--- src/rtl/board_level_stream_symbol_encoder.sv ---
// ============================================================================
// Module      : board_level_stream_symbol_encoder
// Description : Framed raw-data stream to (DATA_W+2)-bit line symbol encoder
//               with registered output stage, IDLE gap and length policing.
// Revision    : 1.0 - initial release
// ============================================================================
`default_nettype none

module board_level_stream_symbol_encoder #(
    parameter int DATA_W  = 6,
    parameter int GAP_LEN = 2,
    parameter int MAX_LEN = 1024,
    parameter int CNT_W   = 16
) (
    input  logic                clk,
    input  logic                rst,
    input  logic                in_valid,
    output logic                in_ready,
    input  logic                in_sof,
    input  logic                in_eof,
    input  logic [DATA_W-1:0]   in_data,
    output logic [DATA_W+1:0]   out_symbol,
    output logic                out_wr,
    input  logic                out_full,
    output logic                in_frame,
    output logic                err_proto,
    output logic                err_len,
    output logic [CNT_W-1:0]    frame_cnt
);

    localparam int SYM_W = DATA_W + 2;
    localparam int LEN_W = $clog2(MAX_LEN + 1);
    localparam int GAP_W = (GAP_LEN < 1) ? 1 : $clog2(GAP_LEN + 1);

    localparam logic [SYM_W-1:0] c_sym_idle = '0;
    localparam logic [SYM_W-1:0] c_sym_sof  = SYM_W'(1);
    localparam logic [SYM_W-1:0] c_sym_eof  = SYM_W'(2);
    localparam logic [LEN_W-1:0] c_max_len  = LEN_W'(MAX_LEN);
    localparam logic [GAP_W-1:0] c_gap_last = GAP_W'((GAP_LEN > 0) ? (GAP_LEN - 1) : 0);

    typedef enum logic [1:0] {
        S_IDLE  = 2'd0,
        S_FRAME = 2'd1,
        S_GAP   = 2'd2
    } state_t;

    state_t             r_state;
    state_t             w_next;
    logic [SYM_W-1:0]   r_sym;
    logic               r_vld;
    logic [LEN_W-1:0]   r_len;
    logic               r_over;
    logic [GAP_W-1:0]   r_gap;
    logic [CNT_W-1:0]   r_cnt;
    logic               r_err_proto;
    logic               r_err_len;

    logic               w_slot_free;
    logic               w_in_ready;
    logic               w_accept;
    logic               w_wr;
    logic               w_load;
    logic [SYM_W-1:0]   w_sym;
    logic               w_proto;
    logic               w_len_err;
    logic [LEN_W-1:0]   w_len_nx;
    logic               w_over_nx;
    logic [GAP_W-1:0]   w_gap_nx;

    // The slot frees either when empty or when its symbol leaves this cycle.
    assign w_slot_free = ~r_vld | ~out_full;
    assign w_in_ready  = w_slot_free & (r_state != S_GAP);
    assign w_accept    = in_valid & w_in_ready;
    assign w_wr        = r_vld & ~out_full;

    always_comb begin
        w_next    = r_state;
        w_load    = 1'b0;
        w_sym     = c_sym_idle;
        w_proto   = 1'b0;
        w_len_err = 1'b0;
        w_len_nx  = r_len;
        w_over_nx = r_over;
        w_gap_nx  = r_gap;
        case (r_state)
            S_IDLE: begin
                if (w_accept) begin
                    if (in_sof) begin
                        w_load    = 1'b1;
                        w_sym     = c_sym_sof;
                        w_len_nx  = '0;
                        w_over_nx = 1'b0;
                        w_next    = S_FRAME;
                    end else begin
                        w_proto = 1'b1;
                    end
                end
            end
            S_FRAME: begin
                if (w_accept) begin
                    if (in_sof) begin
                        w_load    = 1'b1;
                        w_sym     = c_sym_sof;
                        w_len_nx  = '0;
                        w_over_nx = 1'b0;
                        w_proto   = 1'b1;
                    end else if (in_eof) begin
                        w_load   = 1'b1;
                        w_sym    = c_sym_eof;
                        w_gap_nx = '0;
                        w_next   = (GAP_LEN == 0) ? S_IDLE : S_GAP;
                    end else if (r_len < c_max_len) begin
                        w_load   = 1'b1;
                        w_sym    = {in_data, 2'b11};
                        w_len_nx = r_len + LEN_W'(1);
                    end else if (!r_over) begin
                        // Only the first overflowing word of a frame is flagged.
                        w_len_err = 1'b1;
                        w_over_nx = 1'b1;
                    end
                end
            end
            S_GAP: begin
                if (w_slot_free) begin
                    w_load = 1'b1;
                    w_sym  = c_sym_idle;
                    if (r_gap == c_gap_last) begin
                        w_gap_nx = '0;
                        w_next   = S_IDLE;
                    end else begin
                        w_gap_nx = r_gap + GAP_W'(1);
                    end
                end
            end
            default: begin
                w_next = S_IDLE;
            end
        endcase
    end

    always_ff @(posedge clk) begin
        if (rst) begin
            r_state     <= S_IDLE;
            r_sym       <= '0;
            r_vld       <= 1'b0;
            r_len       <= '0;
            r_over      <= 1'b0;
            r_gap       <= '0;
            r_cnt       <= '0;
            r_err_proto <= 1'b0;
            r_err_len   <= 1'b0;
        end else begin
            r_state     <= w_next;
            r_len       <= w_len_nx;
            r_over      <= w_over_nx;
            r_gap       <= w_gap_nx;
            r_err_proto <= w_proto;
            r_err_len   <= w_len_err;
            if (w_load) begin
                r_sym <= w_sym;
                r_vld <= 1'b1;
            end else if (w_wr) begin
                r_vld <= 1'b0;
            end
            if (w_wr && (r_sym == c_sym_eof)) begin
                r_cnt <= r_cnt + CNT_W'(1);
            end
        end
    end

    assign in_ready   = w_in_ready;
    assign out_symbol = r_sym;
    assign out_wr     = w_wr;
    assign in_frame   = (r_state == S_FRAME);
    assign err_proto  = r_err_proto;
    assign err_len    = r_err_len;
    assign frame_cnt  = r_cnt;

endmodule

`default_nettype wire
--- config.mk ---
export PLATFORM = asap7
export DESIGN_NAME = board_level_stream_symbol_encoder
export DESIGN_NICKNAME = d
export VERILOG_FILES = /design/src/rtl/board_level_stream_symbol_encoder.sv
export SDC_FILE = /design/constraint.sdc
export NUM_CORES = 1
export LEC_CHECK = 0
export BUFFER_PORTS_ARGS = -buffer_cell BUFx2_ASAP7_75t_R
export CAP_MARGIN = 20
export CORE_MARGIN = 2
export CORE_UTILIZATION = 55
export CORNER = WC
export CTS_CLUSTER_DIAMETER = 20
export CTS_CLUSTER_SIZE = 20
export DETAILED_ROUTE_END_ITERATION = 16
export GPL_ROUTABILITY_DRIVEN = 0
export GPL_TIMING_DRIVEN = 0
export PLACE_DENSITY = 0.79
export SYNTH_ARGS = -nofsm -noshare
export SYNTH_HDL_FRONTEND = slang
export SYNTH_SLANG_ARGS = --single-unit
export TNS_END_PERCENT = 100
--- constraint.sdc ---
# times in ps, capacitances in fF
create_clock -name clk -period 420 [get_ports clk]
set_input_delay 21 -clock clk [delete_from_list [all_inputs] [get_ports clk]]
set_output_delay 21 -clock clk [all_outputs]
set_load 0.5 [all_outputs]
--- asap7_excerpts/config.mk ---
# Excerpt of asap7/config.mk
# A value set with ?= is a default, which the design's own settings replace.
export DONT_USE_CELLS          = *x1p*_ASAP7* *xp*_ASAP7*
export DONT_USE_CELLS          += SDF* ICG*
export PLACE_DENSITY ?= 0.60
export MIN_ROUTING_LAYER       ?= M2
export MIN_CLK_ROUTING_LAYER   ?= M4
export MAX_ROUTING_LAYER       ?= M7
--- asap7_excerpts/tech.lef ---
# Excerpt of asap7/lef/asap7_tech_1x_201209.lef
LAYER M2
  TYPE ROUTING ;
  DIRECTION HORIZONTAL ;
  WIDTH 0.018 ;
  PITCH 0.045 0.036 ;
END M2
LAYER M3
  TYPE ROUTING ;
  DIRECTION VERTICAL ;
  PITCH 0.036 ;
  WIDTH 0.018 ;
END M3
LAYER M4
  TYPE ROUTING ;
  DIRECTION HORIZONTAL ;
  PITCH 0.048 ;
  WIDTH 0.024 ;
END M4
LAYER M5
  TYPE ROUTING ;
  DIRECTION VERTICAL ;
  PITCH 0.048 ;
  WIDTH 0.024 ;
END M5
LAYER M6
  TYPE ROUTING ;
  DIRECTION HORIZONTAL ;
  PITCH 0.064 ;
  WIDTH 0.032 ;
END M6
LAYER M7
  TYPE ROUTING ;
  DIRECTION VERTICAL ;
  PITCH 0.064 ;
  WIDTH 0.032 ;
  TYPE ROUTING ;
  DIRECTION VERTICAL ;
END M7
# Excerpt of asap7/lef/asap7sc7p5t_28_R_1x_220121a.lef
SITE asap7sc7p5t
  CLASS CORE ;
  SIZE 0.054 BY 0.270 ;
END asap7sc7p5t
--- asap7_excerpts/setRC.tcl ---
# Excerpt of asap7/setRC.tcl
# kohm/um and fF/um, for estimates until the routed wires are extracted.
set_layer_rc -layer M2 -resistance 4.62311E-02 -capacitance 1.84542E-01
set_layer_rc -layer M3 -resistance 3.63251E-02 -capacitance 1.53955E-01
set_layer_rc -layer M4 -resistance 2.03083E-02 -capacitance 1.89434E-01
set_layer_rc -layer M5 -resistance 1.93005E-02 -capacitance 1.71593E-01
set_layer_rc -layer M6 -resistance 1.18619E-02 -capacitance 1.76146E-01
set_layer_rc -layer M7 -resistance 1.25311E-02 -capacitance 1.47030E-01
set_wire_rc -signal -resistance 3.23151E-02 -capacitance 1.73323E-01
set_wire_rc -clock -resistance 5.13971E-02 -capacitance 1.44549E-01
--- asap7_excerpts/cells.lib ---
/* An excerpt, not the whole library; the values are those that the flow read. Cells: for some kinds
   of gate, the type with the most instances after synthesis of the first run. Some cells of the
   worst setup path after layout of the first run are included. Some of that path's arcs have their
   delay table, in full. Where several tables fit an arc's edges, the slowest sets its delay; tables
   that set no delay on this path are left out. The other tables are samples, cut to their first
   index points. Units and nominal conditions, the same in each file, are given once. Other cells,
   attributes and tables are omitted. */
/* asap7/lib/NLDM/asap7sc7p5t_AO_RVT_SS_nldm_211120.lib.gz */
library (asap7sc7p5t_AO_RVT_SS_nldm_211120) {
  delay_model : table_lookup;
  capacitive_load_unit (1,ff);
  leakage_power_unit : "1pW";
  time_unit : "1ps";
  voltage_unit : "1V";
  nom_temperature : 100;
  nom_voltage : 0.63;
  operating_conditions (PVT_0P63V_100C) {
    process : 1;
    temperature : 100;
    voltage : 0.63;
  }
  lu_table_template (delay_template_7x7_x1) {
    variable_1 : input_net_transition;
    variable_2 : total_output_net_capacitance;
  }
  cell (AO32x1_ASAP7_75t_R) {
    area : 0.11664;
    pin (Y) {
      direction : output;
      function : "(A1 * A2 * A3) + (B1 * B2)";
      timing () {
        related_pin : "A3";
        timing_sense : positive_unate;
        timing_type : combinational;
        when : "(A1 * A2 * B1 * !B2)";
        cell_rise (delay_template_7x7_x1) {
          index_1 ("5, 10, 20, 40, 80, 160, 320");
          index_2 ("0.72, 1.44, 2.88, 5.76, 11.52, 23.04, 46.08");
          values ( \
            "33.3711, 39.2808, 49.5612, 68.5619, 105.628, 179.342, 326.521", \
            "34.5884, 40.4984, 50.7772, 69.7804, 106.848, 180.564, 327.741", \
            "36.7287, 42.633, 52.9088, 71.9249, 108.995, 182.714, 329.89", \
            "40.5242, 46.4387, 56.7447, 75.7345, 112.88, 186.613, 333.735", \
            "46.6712, 52.7477, 63.2249, 82.3337, 119.478, 193.188, 340.372", \
            "55.6351, 61.9372, 72.7572, 91.9875, 129.297, 203.032, 350.275", \
            "67.7465, 74.6689, 85.8185, 105.599, 142.882, 216.939, 364.268" \
          );
        }
      }
    }
    pin (A1) {
      direction : input;
      capacitance : 0.466978;
    }
    pin (A2) {
      direction : input;
      capacitance : 0.382854;
    }
    pin (A3) {
      direction : input;
      capacitance : 0.431154;
    }
    pin (B1) {
      direction : input;
      capacitance : 0.415392;
    }
    pin (B2) {
      direction : input;
      capacitance : 0.373094;
    }
  }
}
/* asap7/lib/NLDM/asap7sc7p5t_INVBUF_RVT_SS_nldm_220122.lib.gz */
library (asap7sc7p5t_INVBUF_RVT_SS_nldm_211120) {
  cell (INVx1_ASAP7_75t_R) {
    area : 0.04374;
    leakage_power () {
      value : 707.158;
    }
    pin (Y) {
      direction : output;
      function : "!A";
    }
    pin (A) {
      direction : input;
      capacitance : 0.578766;
    }
  }
}
/* asap7/lib/NLDM/asap7sc7p5t_OA_RVT_SS_nldm_211120.lib.gz */
library (asap7sc7p5t_OA_RVT_SS_nldm_211120) {
  lu_table_template (delay_template_7x7_x1) {
    variable_1 : input_net_transition;
    variable_2 : total_output_net_capacitance;
  }
  cell (OA211x2_ASAP7_75t_R) {
    area : 0.11664;
    pin (Y) {
      direction : output;
      function : "(A1 * B * C) + (A2 * B * C)";
      timing () {
        related_pin : "B";
        timing_sense : positive_unate;
        timing_type : combinational;
        when : "(A1 * A2 * C)";
        cell_fall (delay_template_7x7_x1) {
          index_1 ("5, 10, 20, 40, 80, 160, 320");
          index_2 ("1.44, 2.88, 5.76, 11.52, 23.04, 46.08, 92.16");
          values ( \
            "52.6754, 58.8834, 68.6641, 84.8274, 114.046, 170.411, 282.341", \
            "54.3689, 60.5942, 70.3764, 86.6268, 115.854, 172.225, 284.156", \
            "57.5715, 63.7942, 73.5612, 89.8033, 119.07, 175.448, 287.356", \
            "64.5959, 70.8144, 80.6286, 96.8584, 126.142, 182.533, 294.458", \
            "79.7972, 85.8514, 95.6142, 111.83, 141.093, 197.478, 309.389", \
            "105.545, 112.206, 122.343, 138.857, 168.102, 224.511, 336.308", \
            "141.372, 148.87, 160.256, 177.742, 207.79, 264.297, 376.009" \
          );
        }
      }
    }
    pin (A1) {
      direction : input;
      capacitance : 0.452518;
    }
    pin (A2) {
      direction : input;
      capacitance : 0.481403;
    }
    pin (B) {
      direction : input;
      capacitance : 0.364942;
    }
    pin (C) {
      direction : input;
      capacitance : 0.375156;
    }
  }
}
/* asap7/lib/NLDM/asap7sc7p5t_SEQ_RVT_SS_nldm_220123.lib */
library (asap7sc7p5t_SEQ_RVT_SS_nldm_220123) {
  power_lut_template (passive_power_template_7x1) {
    variable_1 : input_transition_time;
  }
  cell (DFFHQNx1_ASAP7_75t_R) {
    area : 0.2916;
    leakage_power () {
      value : 3148.24;
    }
    pin (QN) {
      direction : output;
      function : "IQN";
    }
    pin (CLK) {
      direction : input;
      capacitance : 0.446638;
      internal_power () {
        when : "(!D * !QN)";
        fall_power (passive_power_template_7x1) {
          index_1 ("5, 10, 20");
          values ( \
            "0.451302, 0.449199, 0.445102" \
          );
        }
      }
    }
    pin (D) {
      direction : input;
      capacitance : 0.524726;
    }
    ff (IQN,IQNN) {
      clocked_on : "CLK";
      next_state : "!D";
    }
  }
}
/* asap7/lib/NLDM/asap7sc7p5t_SIMPLE_RVT_SS_nldm_211120.lib.gz */
library (asap7sc7p5t_SIMPLE_RVT_SS_nldm_211120) {
  lu_table_template (delay_template_7x7_x1) {
    variable_1 : input_net_transition;
    variable_2 : total_output_net_capacitance;
  }
  cell (AND2x2_ASAP7_75t_R) {
    area : 0.08748;
    leakage_power () {
      value : 2258.46;
    }
    pin (Y) {
      direction : output;
      function : "(A * B)";
    }
    pin (A) {
      direction : input;
      capacitance : 0.447496;
    }
    pin (B) {
      direction : input;
      capacitance : 0.490388;
    }
  }
  cell (NOR2x2_ASAP7_75t_R) {
    area : 0.1458;
    pin (Y) {
      direction : output;
      function : "(!A * !B)";
      timing () {
        related_pin : "B";
        timing_sense : negative_unate;
        timing_type : combinational;
        cell_rise (delay_template_7x7_x1) {
          index_1 ("5, 10, 20, 40, 80, 160, 320");
          index_2 ("1.44, 2.88, 5.76, 11.52, 23.04, 46.08, 92.16");
          values ( \
            "12.3459, 17.1051, 26.3921, 44.7847, 81.5403, 154.86, 301.297", \
            "13.7736, 18.5848, 27.926, 46.3576, 82.9721, 156.307, 302.844", \
            "16.6781, 21.4803, 30.8185, 49.2726, 85.8668, 159.17, 305.61", \
            "20.7427, 27.0768, 37.1449, 55.6709, 92.3044, 165.312, 311.849", \
            "25.6614, 34.1829, 47.7069, 68.4338, 105.231, 178.364, 324.004", \
            "31.064, 42.6619, 60.8391, 88.4123, 131.155, 204.422, 350.074", \
            "36.9558, 51.8464, 76.2493, 112.993, 170.197, 256.391, 402.976" \
          );
        }
      }
    }
    pin (A) {
      direction : input;
      capacitance : 1.81013;
    }
    pin (B) {
      direction : input;
      capacitance : 1.92722;
    }
  }
  cell (XNOR2x2_ASAP7_75t_R) {
    area : 0.16038;
    leakage_power () {
      value : 3279.96;
    }
    pin (Y) {
      direction : output;
      function : "(A * B) + (!A * !B)";
    }
    pin (A) {
      direction : input;
      capacitance : 0.902191;
    }
    pin (B) {
      direction : input;
      capacitance : 0.858791;
    }
  }
}
Word-level counts from Yosys, hierarchy flattened
Index checks and enable logic that the tools add are counted.

Bitwise logic cells: 8. Add/subtract/negate cells: 3. Reductions and logical operators: 10. Equal/unequal tests: 15. Order comparisons: 1. Muxes and demuxes: 49.

Operators with widths (number): 2-to-1 mux 11 bit (6); 2-to-1 mux 8 bit (4); 2-to-1 mux 2 bit (12); one-hot mux 11 bit (2 select lines) (1); 2-to-1 mux 1 bit (20); adder 16 x 1 -> 16 bit, second input constant (1); one-hot mux 8 bit (2 select lines) (1); inequality test 2 bit, second input constant (7); AND reduction 6 bit (2); adder 11 x 1 -> 11 bit, second input constant (1); < comparator 11 bit, second input constant (1); == test 8 x 2 -> 1 bit, second input constant (1); AND reduction 7 bit (1); inequality test 3 bit, second input constant (2); one-hot mux 2 bit (3 select lines) (1); nonzero test 2 bit (3); OR reduction 6 bit (1); AND reduction 5 bit (1); == test 2 x 1 -> 1 bit, second input constant (2); NOT 1 bit (4); one-hot mux 1 bit (2 select lines) (2); one-hot mux 2 bit (2 select lines) (1); bitwise AND 1 bit (3); inequality test 3 x 2 -> 1 bit, second input constant (1); other kinds (7) (7).

Bits of input ports: 12. Register bits: 43. Logic and storage cells: 95. Output and inout port bits: 29.

Logic depth before layout (Yosys ltp)
Gate-level depths: netlist of the first run.

Depth in word-level cells: 7. Depth in mapped cells: 8. Mapped depth without buffers: 5.

Worst setup path after synthesis of the first run
No wires, ideal clock.

Kind: register -> register. Start point: register r_state[1]. End point: register r_gap[1]. Path slack: 30.5 ps. Setup time: 27.3 ps. Stages on the path, launching flop included: 8. Period minus slack after synthesis: 389.5 ps. Path buffers: 3. Arrival: 362.2 ps. Data required time: 392.7 ps. Cell sequence: DFFHQNx1 > OA211x2 > BUFx6f > AO32x1 > BUFx6f > OAI21x1 > OA211x2 > BUFx3.

Longest elaborated chain between the ends: 5. Elaborated cells between the ends (all ways): 12. Those cells by class: 7 x eq/ne; 1 x mux; 2 x bitwise; 2 x reduce/logical.

Ends and longest elaborated chain: from (decl) (RTL line 47) `state_t r_state;`; from (signal assigned) (RTL line 153) `r_state <= w_next;`; inequality test 2 bit (RTL line 72) `assign w_in_ready = w_slot_free & (r_state != S_GAP);`; bitwise AND 1 bit (RTL line 72); bitwise AND 1 bit (RTL line 73) `assign w_accept = in_valid & w_in_ready;`; inequality test 2 x 1 -> 1 bit (no line); AND reduction 5 bit (no line); to (signal assigned) (RTL line 156) `r_gap <= w_gap_nx;`; to (decl) (RTL line 53) `logic [GAP_W-1:0] r_gap;`.

Several ways; a longest one is shown, not always the timed one. A chain may end at the register's enable or synchronous reset.

Final worst setup path of the first run
Start point: register r_state[1]. End point: register r_sym[3], in the netlist out_symbol[3].

Longest elaborated chain between the ends: 5. Elaborated cells between the ends (all ways): 11. Those cells by class: 3 x eq/ne; 5 x mux; 2 x bitwise; 1 x reduce/logical.

Ends and longest elaborated chain: inequality test 2 bit (RTL line 72); bitwise AND 1 bit (RTL line 72); bitwise AND 1 bit (RTL line 73); 2-to-1 mux 1 bit, or another cell as far along (RTL line 100) `if (w_accept) begin`; one-hot mux 1 bit (3 select lines) or one-hot mux 8 bit (2 select lines) (tied branches) (RTL line 85) `case (r_state)`; to (signal assigned) (RTL line 160) `r_sym <= w_sym;`; to (decl) (RTL line 49) `logic [SYM_W-1:0] r_sym;`.

Several ways; a longest one is shown, not always the timed one.

Use of the excerpt's cells after synthesis of the first run
Instances and area: INVx1 (number 46, total area 2.012 um2); DFFHQNx1 (number 43, total area 12.539 um2); AND2x2 (number 24, total area 2.100 um2); XNOR2x2 (number 14, total area 2.245 um2); AO32x1 (number 8, total area 0.933 um2); NOR2x2 (number 3, total area 0.437 um2); OA211x2 (number 3, total area 0.350 um2); other types (27) (number 118, total area 12.291 um2); all cells (number 259, total area 32.907 um2).

Cell delays on the worst setup path of the routed design of the first run
Loads are pin plus wire capacitance. Wire resistance can move a delay away from a plain table lookup.

Kind: register -> register. Launch clock arrival: 81.3 ps.

Arc by arc: DFFHQNx1 (pins CLK to QN, edge in and out rise to fall, wire delay to the input 0.0 ps, input slew 59.4 ps, output load 3.54 fF, arc delay 112.0 ps, arrival at the output 193.3 ps); OA211x2 (pins B to Y, edge in and out fall to fall, wire delay to the input 0.3 ps, input slew 62.5 ps, output load 1.13 fF, arc delay 71.8 ps, arrival at the output 265.4 ps); BUFx6f (pins A to Y, edge in and out fall to fall, wire delay to the input 0.0 ps, input slew 22.4 ps, output load 5.96 fF, arc delay 33.0 ps, arrival at the output 298.5 ps); AO32x1 (pins B1 to Y, edge in and out fall to fall, wire delay to the input 0.3 ps, input slew 17.8 ps, output load 1.27 fF, arc delay 49.6 ps, arrival at the output 348.4 ps); BUFx6f (pins A to Y, edge in and out fall to fall, wire delay to the input 0.1 ps, input slew 23.9 ps, output load 5.52 fF, arc delay 32.8 ps, arrival at the output 381.3 ps); NOR2x2 (pins B to Y, edge in and out fall to rise, wire delay to the input 1.0 ps, input slew 17.6 ps, output load 3.80 fF, arc delay 23.6 ps, arrival at the output 405.9 ps); AO32x1 (pins A3 to Y, edge in and out rise to rise, wire delay to the input 0.5 ps, input slew 41.2 ps, output load 0.59 fF, arc delay 39.6 ps, arrival at the output 446.1 ps); BUFx2 (pins A to Y, edge in and out rise to rise, wire delay to the input 0.0 ps, input slew 21.3 ps, output load 0.60 fF, arc delay 27.2 ps, arrival at the output 473.4 ps).

Arrival: 473.4 ps. Data required time: 481.3 ps. Path slack: 7.9 ps.

==> metrics.csv, run 1 <==
metric,value,unit
tritoncts,done,
core,57.97,sq um
crit_arrival,473,ps
max_freq,2427,MHz
ys_ff_latch,43,
synth_nets,271,
routedWlPerCell,1.615,um
ir_drop,1.367,mV
crit_type,reg -> reg,
status,finished clean,
nFillCells,310,
cts_max_path_buffers,2,
crit_end,out_symbol[3]$_SDFFE_PP0P_,
critPathMaxFanout,8,
grt_remaining_overflow,0,
die_w,11.74,um
wl,591,um
netlist_instances,259,
tightestPinTransition,110.7,ps
post_cts_resized,0,
synth.yosys.seq_area_share,0.3810,
critical_path_required,481,ps
grt_pass1_wl,969,um
hold_slack,3.615,ps
drt-vias-per-instance,6.230,
grt_start_max_net_pins,13,
synth_warnings,1,
report.power.total,0.1685,mW
first_iter_violations,56,
max_slew_margin,0.6540,
yosysUniqueCellTypes,34,
die_h,11.74,um
worst_setup_path_start_kind,register,
powerDensity,4384,nW/um^2
htree_levels,2,
numCtsBuffers,5,
p_sw,0.04143,mW
dp_hpwl,456.6,um
route.detailed.drc,0,
r2r_end,out_symbol[3]$_SDFFE_PP0P_,
ant_nets,0,
hold_viol,0,
end_kind,register,
tns,0,ps
intPower,0.1265,mW
groute.usage.overall,0.05350,
drt_pre_antenna_iters,4,
p_seq_frac,0.580,
cts_sinks,43,
reg2reg_depth,7,
portBuffers,39,
mostFrequentLayoutCells,"60 x BUFx2, 46 x INVx1, 43 x DFFHQNx1, 24 x AND2x2",
dieArea,137.7,sq um
first_global_vias,2137,
cts_root_buf,BUFx2,
stdcell_count,366,
fin_crit_sh,0.9812,
maxSlewViolCount,0,
worstReg2RegStart,r_state[1]$_SDFFE_PP0P_,
hold_path_class,in -> reg,
maxCapViolCount,0,
finalSetupViolCount,0,
ios,41,
crit_start,r_state[1]$_SDFFE_PP0P_,
vias,2280,
nNetsFinal,322,
place_inst,354,
layout-drive-gt1-share,0.4226,
hp-start,rst,
netlist_area,32.91,sq um
final_common_cell,BUFx2,
pwr-share-clk,0.300,
reg2reg_slack,8,ps
swShare,0.2459,
num_antenna_cells,0,
final.min_clock_period,412.1,ps
skew,8.615,ps
syn_to_final_growth,16.79,%
syn_avg_cell_area,0.1271,sq um
clock_latency,81,ps
fp-row-count,28,
start_util,0.5677,
cts.clk_slew.worst_paths,59,ps
leakagePower,537.6,nW
pwr-share-comb,0.120,
[routing by layer]
| metal | GRT usage | wire (um) | vias up |
|---|---|---|---|
| M7 | 0 | 0 | - |
| M2 | 0.1176 | 238 | 1175 |
| M5 | 0.01051 | 15 | 0 |
| M3 | 0.1013 | 268 | 130 |
| M6 | 0 | 0 | 0 |
| M4 | 0.03154 | 69 | 25 |
| M1 | - | - | 950 |
[cells by family after synthesis]
kind of cell / synth area share
buf+inv: 0.1077
xor+xnor: 0.08374
simple gates: 0.3079
compound gates: 0.1196
flops: 0.3810
[layout make-up]
cell class              count  area, sq um  share of cell area
plain buffers              16        1.473             0.03832
clock buffers               7       0.6853             0.01783
inverters                  47        2.070             0.05387
multi-input cells         153        16.83              0.4378
flip-flops and latches     43        12.54              0.3263
well taps                  56        1.633             0.04249
repair buffers             44        3.208             0.08346
[synth_stat cells]
master,number,area [sq um]
INVx1,46,2.012
DFFHQNx1,43,12.54
AND2x2,24,2.100
AND3x1,14,1.225
XNOR2x2,14,2.245
BUFx2,11,0.8019
AND4x1,9,0.9185
NAND2x1,9,0.7873
AO32x1,8,0.9331
AOI21x1,8,0.9331
NOR2x1,8,0.6998
OA21x2,7,0.7144
OR3x1,7,0.6124
OR4x1,7,0.7144
AO21x1,6,0.5249
AND5x1,4,0.4666
BUFx6f,4,0.5832
NOR3x1,4,0.6415
OR2x2,4,0.3499
NOR2x2,3,0.4374
OA211x2,3,0.3499
AND2x4,2,0.2916
OAI21x1,2,0.2333
XNOR2x1,2,0.3499
AND3x4,1,0.2041
AND4x2,1,0.1166
AND5x2,1,0.2916
AO21x2,1,0.1021
BUFx3,1,0.08748
INVx2,1,0.05832
NAND3x1,1,0.1604
OA33x2,1,0.1458
OR5x1,1,0.1166
XOR2x2,1,0.1604
[worst min path at each step]
stage / cells after the start / to / slack [ps]
finish: 3 / out_symbol[0]$_SDFFE_PP0P_ / 4
global route: 3 / out_symbol[0]$_SDFFE_PP0P_ / 4
CTS: 3 / err_proto$_SDFF_PP0_ / 0.08
detailed placement: 1 / frame_cnt[4]$_SDFFE_PP0P_ / 89
global placement: 1 / r_len[0]$_SDFFE_PP0P_ / 87
floorplan: 1 / out_wr / 50
[power by group through the flow]
stage | clock [mW] | sequential (mW) | combinational (mW)
floorplan | 0 | 0.102 | 0.0152
global placement | 0 | 0.102 | 0.0197
detailed placement | 0 | 0.102 | 0.0197
CTS | 0.0508 | 0.0977 | 0.0201
global route | 0.0539 | 0.0979 | 0.0214
finish | 0.0505 | 0.0977 | 0.0203
[metrics by stage]
stage | instance area (sq um) | util | worst slack, ps
floorplan | 32.91 | - | 30.52
global placement | 37.38 | 0.6449 | 9.936
detailed placement | 37.38 | 0.6449 | 11.31
CTS | 38.21 | 0.6592 | 1.122
global route | 38.43 | 0.6630 | -0.9486
finish | 38.43 | 0.6630 | 7.894
[flip-flops by register name, indices dropped and copies added, names as in the netlist]
signal / flops
r_vld: 1
frame_cnt: 16
err_proto: 1
out_symbol: 8
r_over: 1
r_gap: 2
r_state: 2
err_len: 1
r_len: 11
[worst max-delay path, stage by stage (launching register included)]
cell and delay, ps:
DFFHQNx1 112, OA211x2 72, BUFx6f 33, AO32x1 50
BUFx6f 33, NOR2x2 24, AO32x1 40, BUFx2 27
[timing repair]
action                                  CTS  global route
setup buffers                             0             2
hold buffers                              2             1
endpoints found under the setup margin    0             7
endpoints found under the hold margin     1             1
(Power assumes the default switching activity.)
==> inputs of run 2 (changes only) <==
CAP_MARGIN = not set   (was 20)
PLACE_DENSITY = 0.76   (was 0.79)
==> metrics.csv, run 2 (synthesis gave the netlist of run 1 again) <==
metric,value,unit,change
start_util,0.5677,,unchanged
crit_type,reg -> reg,,
status,finished clean,,
crit_top_cell,AND4x1,,
fin_crit_sh,0.9753,,-0.005936
r2r_end,frame_cnt[15]$_SDFFE_PP0P_,,
cts_sinks,43,,unchanged
first_iter_violations,50,,-11%
first_global_vias,2182,,+2.1%
m2_length,240,um,+0.84%
critPathMaxFanout,10,,+2
wl,583,um,-1.4%
wl_m3,265,um,-1.1%
cts_root_buf,BUFx2,,
htree_levels,2,,unchanged
path_cells,AND4x1 -> AND5x2 -> BUFx6f -> AND4x1 -> XNOR2x1 -> AND2x4,,
crit_arrival,471,ps,-2 ps
worstReg2RegStart,out_symbol[4]$_SDFFE_PP0P_,,
whs_path_depth,4,,+1
ios,41,,unchanged
maxCapViolCount,0,,unchanged
powerDensity,4428,nW/um^2,+1.0%
tns,0,ps,unchanged
max_stage_delay,94,ps,-18 ps
largest_reg_flops,16,,unchanged
drt_pre_antenna_iters,4,,unchanged
reg2reg_slack,10,ps,+2 ps
fp-row-count,28,,unchanged
hold_path_class,in -> reg,,
dieArea,137.7,sq um,unchanged
ant_nets,0,,unchanged
layout-drive-gt1-share,0.4263,,+0.003701
tightestPinTransition,112.4,ps,+1.690 ps
hold_viol,0,,unchanged
die_h,11.74,um,unchanged
reg2reg_depth,6,,-1
core,57.97,sq um,unchanged
dp_hpwl,453,um,-0.79%
critPathSlowestCell,DFFHQNx1,,
cts.clk_slew.worst_paths,63,ps,+4 ps
setup_slack,10.39,ps,+2.493 ps
max_slew_margin,0.6487,,-0.005280
portBuffers,39,,unchanged
drt-vias-per-instance,6.022,,-3.3%
ir_drop,1.558,mV,+14%
mostFrequentLayoutCells,"61 x BUFx2, 46 x INVx1, 43 x DFFHQNx1, 24 x AND2x2",,
groute.usage.overall,0.05345,,-0.00005629
dr_wl_m4,59,um,-14%
die_w,11.74,um,unchanged
hp-start,in_data[4],,
post_cts_resized,0,,unchanged
finalSetupViolCount,0,,unchanged
final_common_cell,BUFx2,,
tritoncts,done,,
grt_start_max_net_pins,14,,+1
route.detailed.drc,0,,unchanged
crit_family,simple AND/OR/NAND/NOR gates,,
num_antenna_cells,0,,unchanged
max_freq,2441,MHz,+0.61%
grt_pass1_wl,978,um,+0.93%
path_buf_inv,1,,-2
worst_setup_path_start_kind,register,,
grt_remaining_overflow,0,,unchanged
numCtsBuffers,5,,unchanged
skew,8.671,ps,+0.05619 ps
critical_path_required,481,ps,about the same
rsz0062_at_grt,no,,
hold-path-endpoint,out_symbol[6]$_SDFFE_PP0P_,,
vias,2216,,-2.8%
routedWlPerCell,1.584,um,-1.9%
syn_to_final_growth,17.24,%,
cts_max_path_buffers,2,,unchanged
maxSlewViolCount,0,,unchanged
dp_slack,12.80,ps,+1.486 ps
end_kind,register,,
nNetsFinal,323,,+0.31%
leakagePower,539.7,nW,+0.38%
clock_latency,82,ps,about the same
final.min_clock_period,409.6,ps,-2.493 ps
-- run 2: what timing repair did --
item	4_1_cts	5_1_grt
setup endpoints to repair	0	9
hold buffers	3	1
endpoints found under the hold margin	2	2
setup buffers	0	2
-- run 2: worst register-to-register path, delay by kind of cell (launching register included) --
kind / cells / stage delay [ps]
flip-flops: 1 / 94
XOR/XNOR: 1 / 37
buffers and inverters: 1 / 43
AND/OR/NAND/NOR: 4 / 216
-- run 2: layout make-up --
| cell class | count | area, sq um |
|---|---|---|
| inverter | 47 | 2.070 |
| sequential | 43 | 12.54 |
| timing repair buffer | 45 | 3.281 |
| tap | 56 | 1.633 |
| fill | 332 | 19.39 |
| buffer | 16 | 1.473 |
| clock inverter | 1 | 0.07290 |
| clock buffer | 7 | 0.6853 |
| multi-input combinational | 153 | 16.83 |
-- run 2: per-stage QoR --
step | total power [mW] | instance area, sq um | hold slack, ps | util | instances
floorplan | 0.1169 | 32.91 | 49.83 | - | 259
global placement | 0.1216 | 37.38 | 87.64 | 0.6449 | 354
detailed placement | 0.1216 | 37.38 | 88.57 | 0.6449 | 354
CTS | 0.1714 | 38.36 | 1.268 | 0.6617 | 365
global route | 0.1762 | 38.58 | 3.868 | 0.6655 | 368
finish | 0.1708 | 38.58 | 11.14 | 0.6655 | 368
-- run 2: worst max path at each step --
stage	slack, ps	end	depth (start not counted)	startpoint
after floorplan	31	r_gap[1]$_SDFFE_PP0P_	7	r_state[1]$_SDFFE_PP0P_
after global placement	12	out_symbol[4]$_SDFFE_PP0P_	7	r_state[1]$_SDFFE_PP0P_
after detailed placement	13	r_gap[1]$_SDFFE_PP0P_	7	r_state[1]$_SDFFE_PP0P_
after CTS	0.2	out_symbol[2]$_SDFFE_PP0P_	7	r_state[1]$_SDFFE_PP0P_
after global routing	2	frame_cnt[15]$_SDFFE_PP0P_	6	out_symbol[5]$_SDFFE_PP0P_
final	10	frame_cnt[15]$_SDFFE_PP0P_	6	out_symbol[4]$_SDFFE_PP0P_
-- run 2: power breakdown --
group | leakage (nW) | total, mW | internal, mW | switching (mW)
sequential | 109 | 0.0977 | 0.0965 | 0.00113
combinational | 419 | 0.0203 | 0.00934 | 0.0106
clock | 11.9 | 0.0528 | 0.0216 | 0.0311
total | 540 | 0.171 | 0.127 | 0.0428
-- run 2: metal layers --
layer	part of all wire	track usage
M7	0	0
M6	0	0
M5	0.029	0.01201
M4	0.10	0.03300
M3	0.45	0.1000
M2	0.41	0.1163
==> inputs of run 3 (changes only) <==
ABC_AREA = 1   (was not set)
HOLD_SLACK_MARGIN = 8.0   (was not set)
PLACE_DENSITY = 0.75   (was 0.76)
SETUP_SLACK_MARGIN = 5.0   (was not set)
==> metrics.csv, run 3 <==
metric,value,unit,change
cts_sinks,43,,unchanged
skew,9.758,ps,+1.087 ps
end_kind,register,,
syn_avg_cell_area,0.1215,sq um,-4.4%
synth_nets,338,,+25%
start_util,0.5806,,+0.01291
p_seq_frac,0.505,,-0.067
routedWlPerCell,1.565,um,-1.2%
yosysTopAreaCellShare,0.3165,,-0.06451
postLayoutCoreUtil,0.6891,,+0.02361
swShare,0.2960,,+0.04531
cts_max_path_buffers,2,,unchanged
fp-row-count,30,,+7.1%
setup_slack,15.67,ps,+5.287 ps
reg2reg_depth,9,,+3
wl,715,um,+23%
layout-drive-gt1-share,0.3023,,-0.1240
numCtsBuffers,5,,unchanged
yosysTopAreaCell,DFFHQNx1,,
final.min_clock_period,404.3,ps,-5.287 ps
hold_path_class,in -> reg,,
critPathMaxFanout,8,,-2
leakagePower,579.5,nW,+7.4%
yosysUniqueCellTypes,33,,-2.9%
htree_levels,2,,unchanged
async_reset_ff_frac,0,,unchanged
grt_pass1_wl,1.202,mm,+23%
finalSetupViolCount,0,,unchanged
report.power.total,0.1971,mW,+15%
die_h,12.49,um,+6.4%
pwr-share-clk,0.273,,-0.036
num_antenna_cells,0,,unchanged
mostFrequentLayoutCells,"70 x BUFx2, 55 x INVx1, 43 x DFFHQNx1, 36 x NAND2x1, 35 x NOR2x1",,
cts.clk_slew.worst_paths,62,ps,about the same
top_layer_used,M5,,
die_w,12.49,um,+6.4%
ant_nets,0,,unchanged
m2_length,304,um,+27%
maxCapViolCount,0,,unchanged
first_iter_violations,42,,-16%
route.detailed.drc,0,,unchanged
crit_arrival,467,ps,-4 ps
maxSlewViolCount,0,,unchanged
worst_setup_path_start_kind,register,,
intPower,0.1382,mW,+8.4%
synth.most_common_cell,INVx1,,
groute.usage.overall,0.05854,,+0.005093
tightestPinTransition,137.8,ps,+25.36 ps
netlist_area,39.61,sq um,+20%
dr_wl_m4,47,um,-20%
dp_hpwl,549.9,um,+21%
max_slew_margin,0.5694,,-0.07925
final_common_cell,BUFx2,,
syn_to_final_growth,18.70,%,
synth_top_flop_cell,DFFHQNx1,,
netlist_instances,326,,+26%
pwr-share-comb,0.222,,+0.103
grt_remaining_overflow,0,,unchanged
drt_pre_antenna_iters,4,,unchanged
ir_drop,1.382,mV,-11%
synthTopCellsByArea,"DFFHQNx1 32%, AOI21x1 9.7%, NAND2x1 8.2%",,
status,finished clean,,
clock_latency,84,ps,+2 ps
critical_path_required,482,ps,about the same
powerDensity,4191,nW/um^2,-5.3%
vias,2774,,+25%
core,68.23,sq um,+18%
first_global_vias,2669,,+22%
cts_root_buf,BUFx2,,
crit_type,reg -> reg,,
portBuffers,39,,unchanged
dieArea,155.9,sq um,+13%
largest_reg_flops,16,,unchanged
synth_warnings,1,,unchanged
hold_viol,0,,unchanged
ys_ff_latch,43,,unchanged
yosys-top-cells-count,"56 x INVx1, 43 x DFFHQNx1, 37 x NAND2x1",,
grt_start_max_net_pins,14,,unchanged
whs_path_depth,4,,unchanged
dp_slack,-11.36,ps,-24.15 ps
ios,41,,unchanged
nNetsFinal,408,,+26%
max_freq,2473,MHz,+1.3%
synth.yosys.seq_area_share,0.3165,,-0.06451
p_sw,0.05834,mW,+36%
wl_m3,336,um,+27%
fin_crit_sh,0.9627,,-0.01259
drt-vias-per-instance,6.070,,+0.80%
rsz0062_at_grt,no,,
tritoncts,done,,
==> run 3: cell types whose count changed in the layout (fill, tap and decap cells not counted), moves of 13 or more <==
cell     before  now
AND2x2       24    4
AOI21x1       8   33
NAND2x1       9   36
NAND3x1       1   17
NOR2x1        8   35
XNOR2x2      14    1
==> run 3: worst paths after layout <==
check	slack, ps	startpoint	endpoint
worst max-delay path	16	r_state[0]$_SDFFE_PP0P_	r_vld$_SDFFE_PP0P_
worst min-delay path	13	rst	r_len[3]$_SDFFE_PP0P_
worst max register to register	16	r_state[0]$_SDFFE_PP0P_	r_vld$_SDFFE_PP0P_
worst min register to register	78	r_over$_SDFFE_PP0P_	r_over$_SDFFE_PP0P_
==> run 3: metal layers <==
layer  global-route usage  vias up
M5                0.01814        0
M7                      0        -
M4                0.01692       28
M1                      -     1179
M2                 0.1339     1475
M3                 0.1149       92
M6                      0        0
==> run 3: cell type report <==
type,count,area [sq um]
multi-input combinational,211,22.98
fill,391,21.21
sequential,43,12.54
timing repair buffer,63,4.826
inverter,62,2.916
tap,60,1.750
buffer,10,1.254
clock buffer,7,0.6853
clock inverter,1,0.07290
==> run 3: kinds of logic after synthesis <==
| group | after synthesis | synth area share |
|---|---|---|
| and+or+nand+nor | 134 | 0.3548 |
| buffers and inverters | 72 | 0.1049 |
| AOI/OAI and AO/OA | 71 | 0.1995 |
| DFF | 43 | 0.3165 |
| xor gates and xnor gates | 6 | 0.02429 |
==> run 3: critical path: stages, from the launching register on <==
cell and delay (ps):
DFFHQNx1 92, BUFx6f 39, INVx3 16, NOR2x1 27, NOR2x2 27, NAND2x2 27
OR3x1 51, BUFx6f 38, NAND2x1 25, OA21x2 39
==> run 3: stage by stage <==
| step | hold WS (ps) | cells | area [sq um] | setup TNS (ps) |
|---|---|---|---|---|
| 2_1_floorplan | 47.86 | 326 | 39.61 | 0 |
| 3_3_place_gp | 75.96 | 425 | 44.21 | -22.55 |
| 3_5_place_dp | 77.18 | 425 | 44.21 | -25.46 |
| 4_1_cts | 9.644 | 455 | 46.80 | 0 |
| 5_1_grt | 9.766 | 457 | 47.02 | 0 |
| 6_report | 12.95 | 457 | 47.02 | 0 |
==> run 3: repair_timing <==
action                                  4_1_cts  5_1_grt
hold buffers                                 17        1
pin swaps                                     2        2
endpoints found under the setup margin        5        8
gates resized for setup                       0        2
setup buffers                                 5        1
endpoints found under the hold margin        15        6
==> run 3: power groups by stage <==
stage / clock network (mW) / registers [mW] / logic [mW]
finish: 0.0537 / 0.0995 / 0.0438
global route: 0.0572 / 0.0997 / 0.0460
CTS: 0.0542 / 0.0995 / 0.0433
detailed placement: 0 / 0.104 / 0.0381
global placement: 0 / 0.104 / 0.0380
floorplan: 0 / 0.104 / 0.0313
